===== src/rtl/di_queue_if.sv =====
// Decoded-instruction type and the decoder-to-dispatch handshake interface of di_queue.
package C;
  typedef struct packed {
    logic [7:0]  id;
    logic        fault;
    logic [22:0] payload;
  } di_t;
endpackage

interface di_queue_if;
  C::di_t di_i;
  logic   valid_i;
  logic   ready_o;
  C::di_t di_o;
  logic   valid_o;
  logic   ready_i;

  modport slave  (input di_i, valid_i, ready_i, output ready_o, di_o, valid_o);
  modport master (output di_i, valid_i, ready_i, input ready_o, di_o, valid_o);
endinterface


===== src/rtl/di_queue.sv =====
// FIFO of decoded instructions between the decoder and dispatch.
// Intake locks after a faulting instruction until flush.
module di_queue #(
  parameter int DEPTH = 4
) (
  input  logic                     clk,
  input  logic                     rstn,
  input  logic                     flush_i,
  di_queue_if.slave                q,
  output logic [$clog2(DEPTH):0]   count_o,
  output logic                     fault_lock_o
);
  localparam int AW = $clog2(DEPTH);
  localparam int CW = AW + 1;

  C::di_t          mem [DEPTH];
  logic [AW-1:0]   wr_ptr, rd_ptr;
  logic            push, pop;

  // ready_o ignores ready_i: a full queue never accepts, even while popping
  assign q.ready_o = (count_o != CW'(DEPTH)) && !fault_lock_o && !flush_i;
  assign q.valid_o = (count_o != '0);
  assign q.di_o    = rstn ? mem[rd_ptr] : '0;

  assign push = q.valid_i && q.ready_o;
  assign pop  = q.valid_o && q.ready_i;

  always_ff @(posedge clk or negedge rstn) begin
    if (!rstn) begin
      wr_ptr       <= '0;
      rd_ptr       <= '0;
      count_o      <= '0;
      fault_lock_o <= 1'b0;
    end else if (flush_i) begin
      wr_ptr       <= '0;
      rd_ptr       <= '0;
      count_o      <= '0;
      fault_lock_o <= 1'b0;
    end else begin
      if (push) wr_ptr <= wr_ptr + AW'(1);
      if (pop)  rd_ptr <= rd_ptr + AW'(1);
      case ({push, pop})
        2'b10:   count_o <= count_o + CW'(1);
        2'b01:   count_o <= count_o - CW'(1);
        default: count_o <= count_o;
      endcase
      if (push && q.di_i.fault) fault_lock_o <= 1'b1;
    end
  end

  // storage is deliberately left unreset
  always_ff @(posedge clk) begin
    if (push) mem[wr_ptr] <= q.di_i;
  end
endmodule


===== src/flat_wrapper.sv =====
// flat-port wrapper written by rule: the top's interface ports become plain ports
module di_queue_flat 
#(
  parameter int DEPTH = 4
)
  (clk, rstn, flush_i, count_o, fault_lock_o, q_di_i, q_valid_i, q_ready_i, q_ready_o, q_di_o, q_valid_o);
  di_queue_if q_i ();
  input  logic clk;
  input  logic rstn;
  input  logic flush_i;
  output logic [$clog2(DEPTH):0] count_o;
  output logic fault_lock_o;
  input wire logic [$bits(q_i.di_i)-1:0] q_di_i;
  input wire logic [$bits(q_i.valid_i)-1:0] q_valid_i;
  input wire logic [$bits(q_i.ready_i)-1:0] q_ready_i;
  output wire logic [$bits(q_i.ready_o)-1:0] q_ready_o;
  output wire logic [$bits(q_i.di_o)-1:0] q_di_o;
  output wire logic [$bits(q_i.valid_o)-1:0] q_valid_o;
  assign q_i.di_i = q_di_i;
  assign q_i.valid_i = q_valid_i;
  assign q_i.ready_i = q_ready_i;
  assign q_ready_o = q_i.ready_o;
  assign q_di_o = q_i.di_o;
  assign q_valid_o = q_i.valid_o;
  di_queue #(.DEPTH(DEPTH)) u_core (.clk(clk), .rstn(rstn), .flush_i(flush_i), .q(q_i), .count_o(count_o), .fault_lock_o(fault_lock_o));
endmodule

===== config.mk =====
export PLATFORM = ihp-sg13g2
export DESIGN_NAME = di_queue_flat
export DESIGN_NICKNAME = d
export VERILOG_FILES = /design/src/rtl/di_queue_if.sv /design/src/rtl/di_queue.sv /design/src/flat_wrapper.sv
export SDC_FILE = /design/constraint.sdc
export NUM_CORES = 1
export LEC_CHECK = 0
export BUFFER_PORTS_ARGS = -buffer_cell sg13g2_buf_2
export CAP_MARGIN = 10
export CORE_AREA = 20 20 191 194
export CTS_CLUSTER_DIAMETER = 40
export DETAILED_ROUTE_END_ITERATION = 12
export DIE_AREA = 0 0 211 214
export PLACE_DENSITY = 0.56
export SETUP_SLACK_MARGIN = 0.5
export SYNTH_ARGS = -nofsm -noshare
export SYNTH_HDL_FRONTEND = slang
export SYNTH_SLANG_ARGS = --single-unit

===== constraint.sdc =====
create_clock -name clk -period 1.2 [get_ports clk]
set_input_delay 0.06 -clock clk [delete_from_list [all_inputs] [get_ports clk]]
set_output_delay 0.06 -clock clk [all_outputs]
set_load 0.02 [all_outputs]

==> flow_summary_export.csv <==
group,metric,value,unit
outcome,status,"complete, but fails checks",
outcome,violations,"max-fanout violations, negative setup slack",
routing,initialDrtViolationCount,92,
worst_setup_path,slowest_delay,0.23,ns
timing,clock.fmax,815,MHz
timing,rsz0062_at_grt,"yes",
synthesis,yosysMostFrequentCell,"dfrbpq_1",
final_layout,final_util,0.604,
routing,wl_metal2,12000,microns
worst_setup_path,startpoint,"u_core.rd_ptr[0]",
routing,route.detailed.drc,0,
floorplanning,rows,45,
clocking,h-tree-depth,5,
worst_setup_path,crit_required,1.14,ns
clocking,cts_buffer_depth,3,
worst_setup_path,path_buf_inv,3,
final_layout,syn_to_final_growth,52.3,%
placement,dp.cells,618,
timing,finClkSkew,0.00624,ns
worst_setup_path,cp_max_fo,7,
synthesis,synth_common_cells,"dfrbpq_1 (136), mux2_1 (129), and2_1 (34)",
clocking,clock-sinks,136,
synthesis,yosysWarnings,1,
clocking,clk_pin_slew,0.03,ns
final_layout,instances_no_fill,745,
floorplanning,die-area,0.0452,sq mm
synthesis,synth-seq-area-share,0.580,
grt,grt_pass1_wl,33900,microns
synthesis,synth_area,0.0115,sq mm
timing,maxSlewViolCount,0,
floorplanning,start_util,0.396,
job,max_cap_violations,0,
final_layout,drive_gt1_frac,0.315,
final_layout,n_fill_cell,1346,
synthesis,yosys_register_bits,136,
grt,grt_max_degree,17,
synthesis,yosysTopAreaCellShare,0.580,
final_layout,seq_area,0.00667,sq mm
clocking,root_buffer,"buf_8",
timing,drv_fanout,1,
timing,fin_ws,-0.0267,ns
routing,drt_wl_total,22000,microns
worst_setup_path,worst_path_dominant_cell_family,"buffers and inverters",
clocking,clk_latency,0.37,ns
timing,worst_slew_pin_slew,0.256,ns
timing,fin_crit_sh,1.02,
worst_setup_path,critical_path.cell_chain,"buf_16 > buf_16 > mux4_1 > and2_2 > buf_8",
min_path,holdCritStartpoint,"flush_i",
floorplanning,die_y,214,microns
synthesis,synthTopCellsByArea,"dfrbpq_1 (58%), mux2_1 (20%), mux4_1 (11%)",
worst_setup_path,crit_path_start_kind,"register",
routing,dr_wl_metal3,9750,microns
timing,finalHoldViolCount,0,
final_layout,antenna_cells,0,
worst_setup_path,endpoint_kind,"output port",
power_and_ir_drop,powerDensity,873,mW/mm^2
clocking,cts_tree,"built",
timing,whs,0.0301,ns
power_and_ir_drop,ir_drop,9.91,mV
worst_setup_path,crit_cells,5,
synthesis,avgSynthCellArea,28.2,sq um
routing,drt.antenna.violating_nets,0,
floorplanning,die_w,211,microns
final_layout,nNetsFinal,776,
floorplanning,pin_count,75,
timing,relSlewSlack,0.898,
worst_setup_path,critPathSlowestCell,"mux4_1",
timing,layout_min_cycle_time,1.23,ns
placement,dp_hpwl,15000,microns
synthesis,synth_ff_type,"dfrbpq_1",
worst_setup_path,cpMostUsedCell,"buf_16",
synthesis,postSynthCellCount,407,
clocking,numCtsBuffers,49,
grt,grt_pass1_vias,4594,
grt,antenna_found_initial,0,
routing,avgRoutedWirePerCell,29.5,microns
min_path,worstHoldPathCells,3,
placement,io_buffers,74,
power_and_ir_drop,p_leak,0.917,uW
worst_setup_path,worstRegToRegCells,7,
routing,drt_pass1_iterations,4,
grt,grt_util_all_layers,0.0671,
floorplanning,nWellTaps,0,
worst_setup_path,cp_data_arrival_time,1.17,ns
placement,place_congestion,0.526,
floorplanning,coreArea,0.0290,sq mm
worst_setup_path,rr_startpoint,"u_core.fault_lock_o",
routing,routed-wl-metal4,179,microns
worst_setup_path,critical_path_class,"reg2out",
timing,final-setup-viol-count,12,
routing,vias,3973,
synthesis,synth_top_cell_by_area,"dfrbpq_1",
final_layout,multi_input_area,0.00434,sq mm
power_and_ir_drop,power,15300,uW
min_path,hp-class,"in2reg",
grt,grt_overflow,0,
synthesis,synth.distinct_cells,27,
routing,via_per_inst,5.33,
## power breakdown
group          switching, uW  internal [uW]
Combinational            588           1330
Sequential               326           7410
Clock                   1660           3970
## worst register-to-register path, stage by stage, from the launching register on
cell	delay (ns)
dfrbpq_2	0.19
nor2_2	0.06
and2_2	0.13
nand4_1	0.16
buf_8	0.16
buf_8	0.09
buf_16	0.08
mux2_1	0.13
## state kept, by name (all words and copies together) (netlist names)
| register | cells |
|---|---|
| u_core.rd_ptr | 2 |
| u_core.wr_ptr | 2 |
| u_core.fault_lock_o | 1 |
| u_core.mem | 128 |
| u_core.count_o | 3 |
## timing repair
item                       CTS  global route
gates resized for setup    143            29
setup endpoints to repair  174           174
hold endpoints to repair   133             0
setup buffers               23            13
hold buffers                34             0
pin swaps                    8             9
## placed cells by master (no fill, tap or decap), drive strengths merged
cell type and instances:
dlygate4sd3 34, and3 1, and4 2, nand2b 2, dfrbpq 136, mux4 32, a221oi 1, nor2 4
and2 34, inv 12, a21oi 5, a21o 2, or3 1, nor4 1, nor2b 3, xor2 2
nand3 4, nand2 3, mux2 129, o21ai 2, tiehi 128, nand4 4, buf 203
## final timing paths
| kind | slack (ns) | endpoint |
|---|---|---|
| setup / recovery | -0.03 | q_di_o[2] |
| hold / removal | 0.03 | u_core.wr_ptr[0] |
| setup reg to reg | 0.09 | u_core.mem[1][27] |
| hold reg to reg | 0.31 | u_core.mem[1][21] |
| max in group asynchronous | 0.90 | u_core.count_o[1] |
| min in group asynchronous | 0.09 | u_core.wr_ptr[0] |
## cell families (layout without fill, tap and decap cells)
| logic type | after synthesis | after routing | share of synthesized area |
|---|---|---|---|
| multiplexers | 161 | 161 | 0.310 |
| flip-flops | 136 | 136 | 0.580 |
| AND/OR/NAND/NOR | 59 | 59 | 0.0482 |
| buffers and inverters | 38 | 249 | 0.0496 |
| AO/OA/AOI/OAI | 10 | 10 | 0.00900 |
| XOR/XNOR | 2 | 2 | 0.00253 |
| other | 1 | 128 | 0.000632 |
## stage by stage
step / cell area, sq um / setup WS [ns] / setup TNS, ns
finish: 17500 / -0.0267 / -0.103
global route: 17500 / -0.111 / -2.24
CTS: 17100 / -0.0689 / -1.15
detailed placement: 13100 / 0.0378 / 0
global placement: 13100 / 0.0771 / 0
floorplan: 12800 / 0.136 / 0
## final cells by class
class,count,area share
multi-input combinational,232,0.248
timing repair buffer,188,0.228
tie,128,0.0531
inverter,4,0.00124
clock buffer,49,0.0860
sequential,136,0.381
clock inverter,8,0.00249
## routing by layer
layer	share of wire	vias up	GRT usage
Metal1	-	2178	-
Metal2	0.55	1766	0.165
Metal3	0.44	29	0.110
Metal4	0.0082	0	0
Metal5	0	-	0
Note: power is estimated with default switching activity, not from simulation.
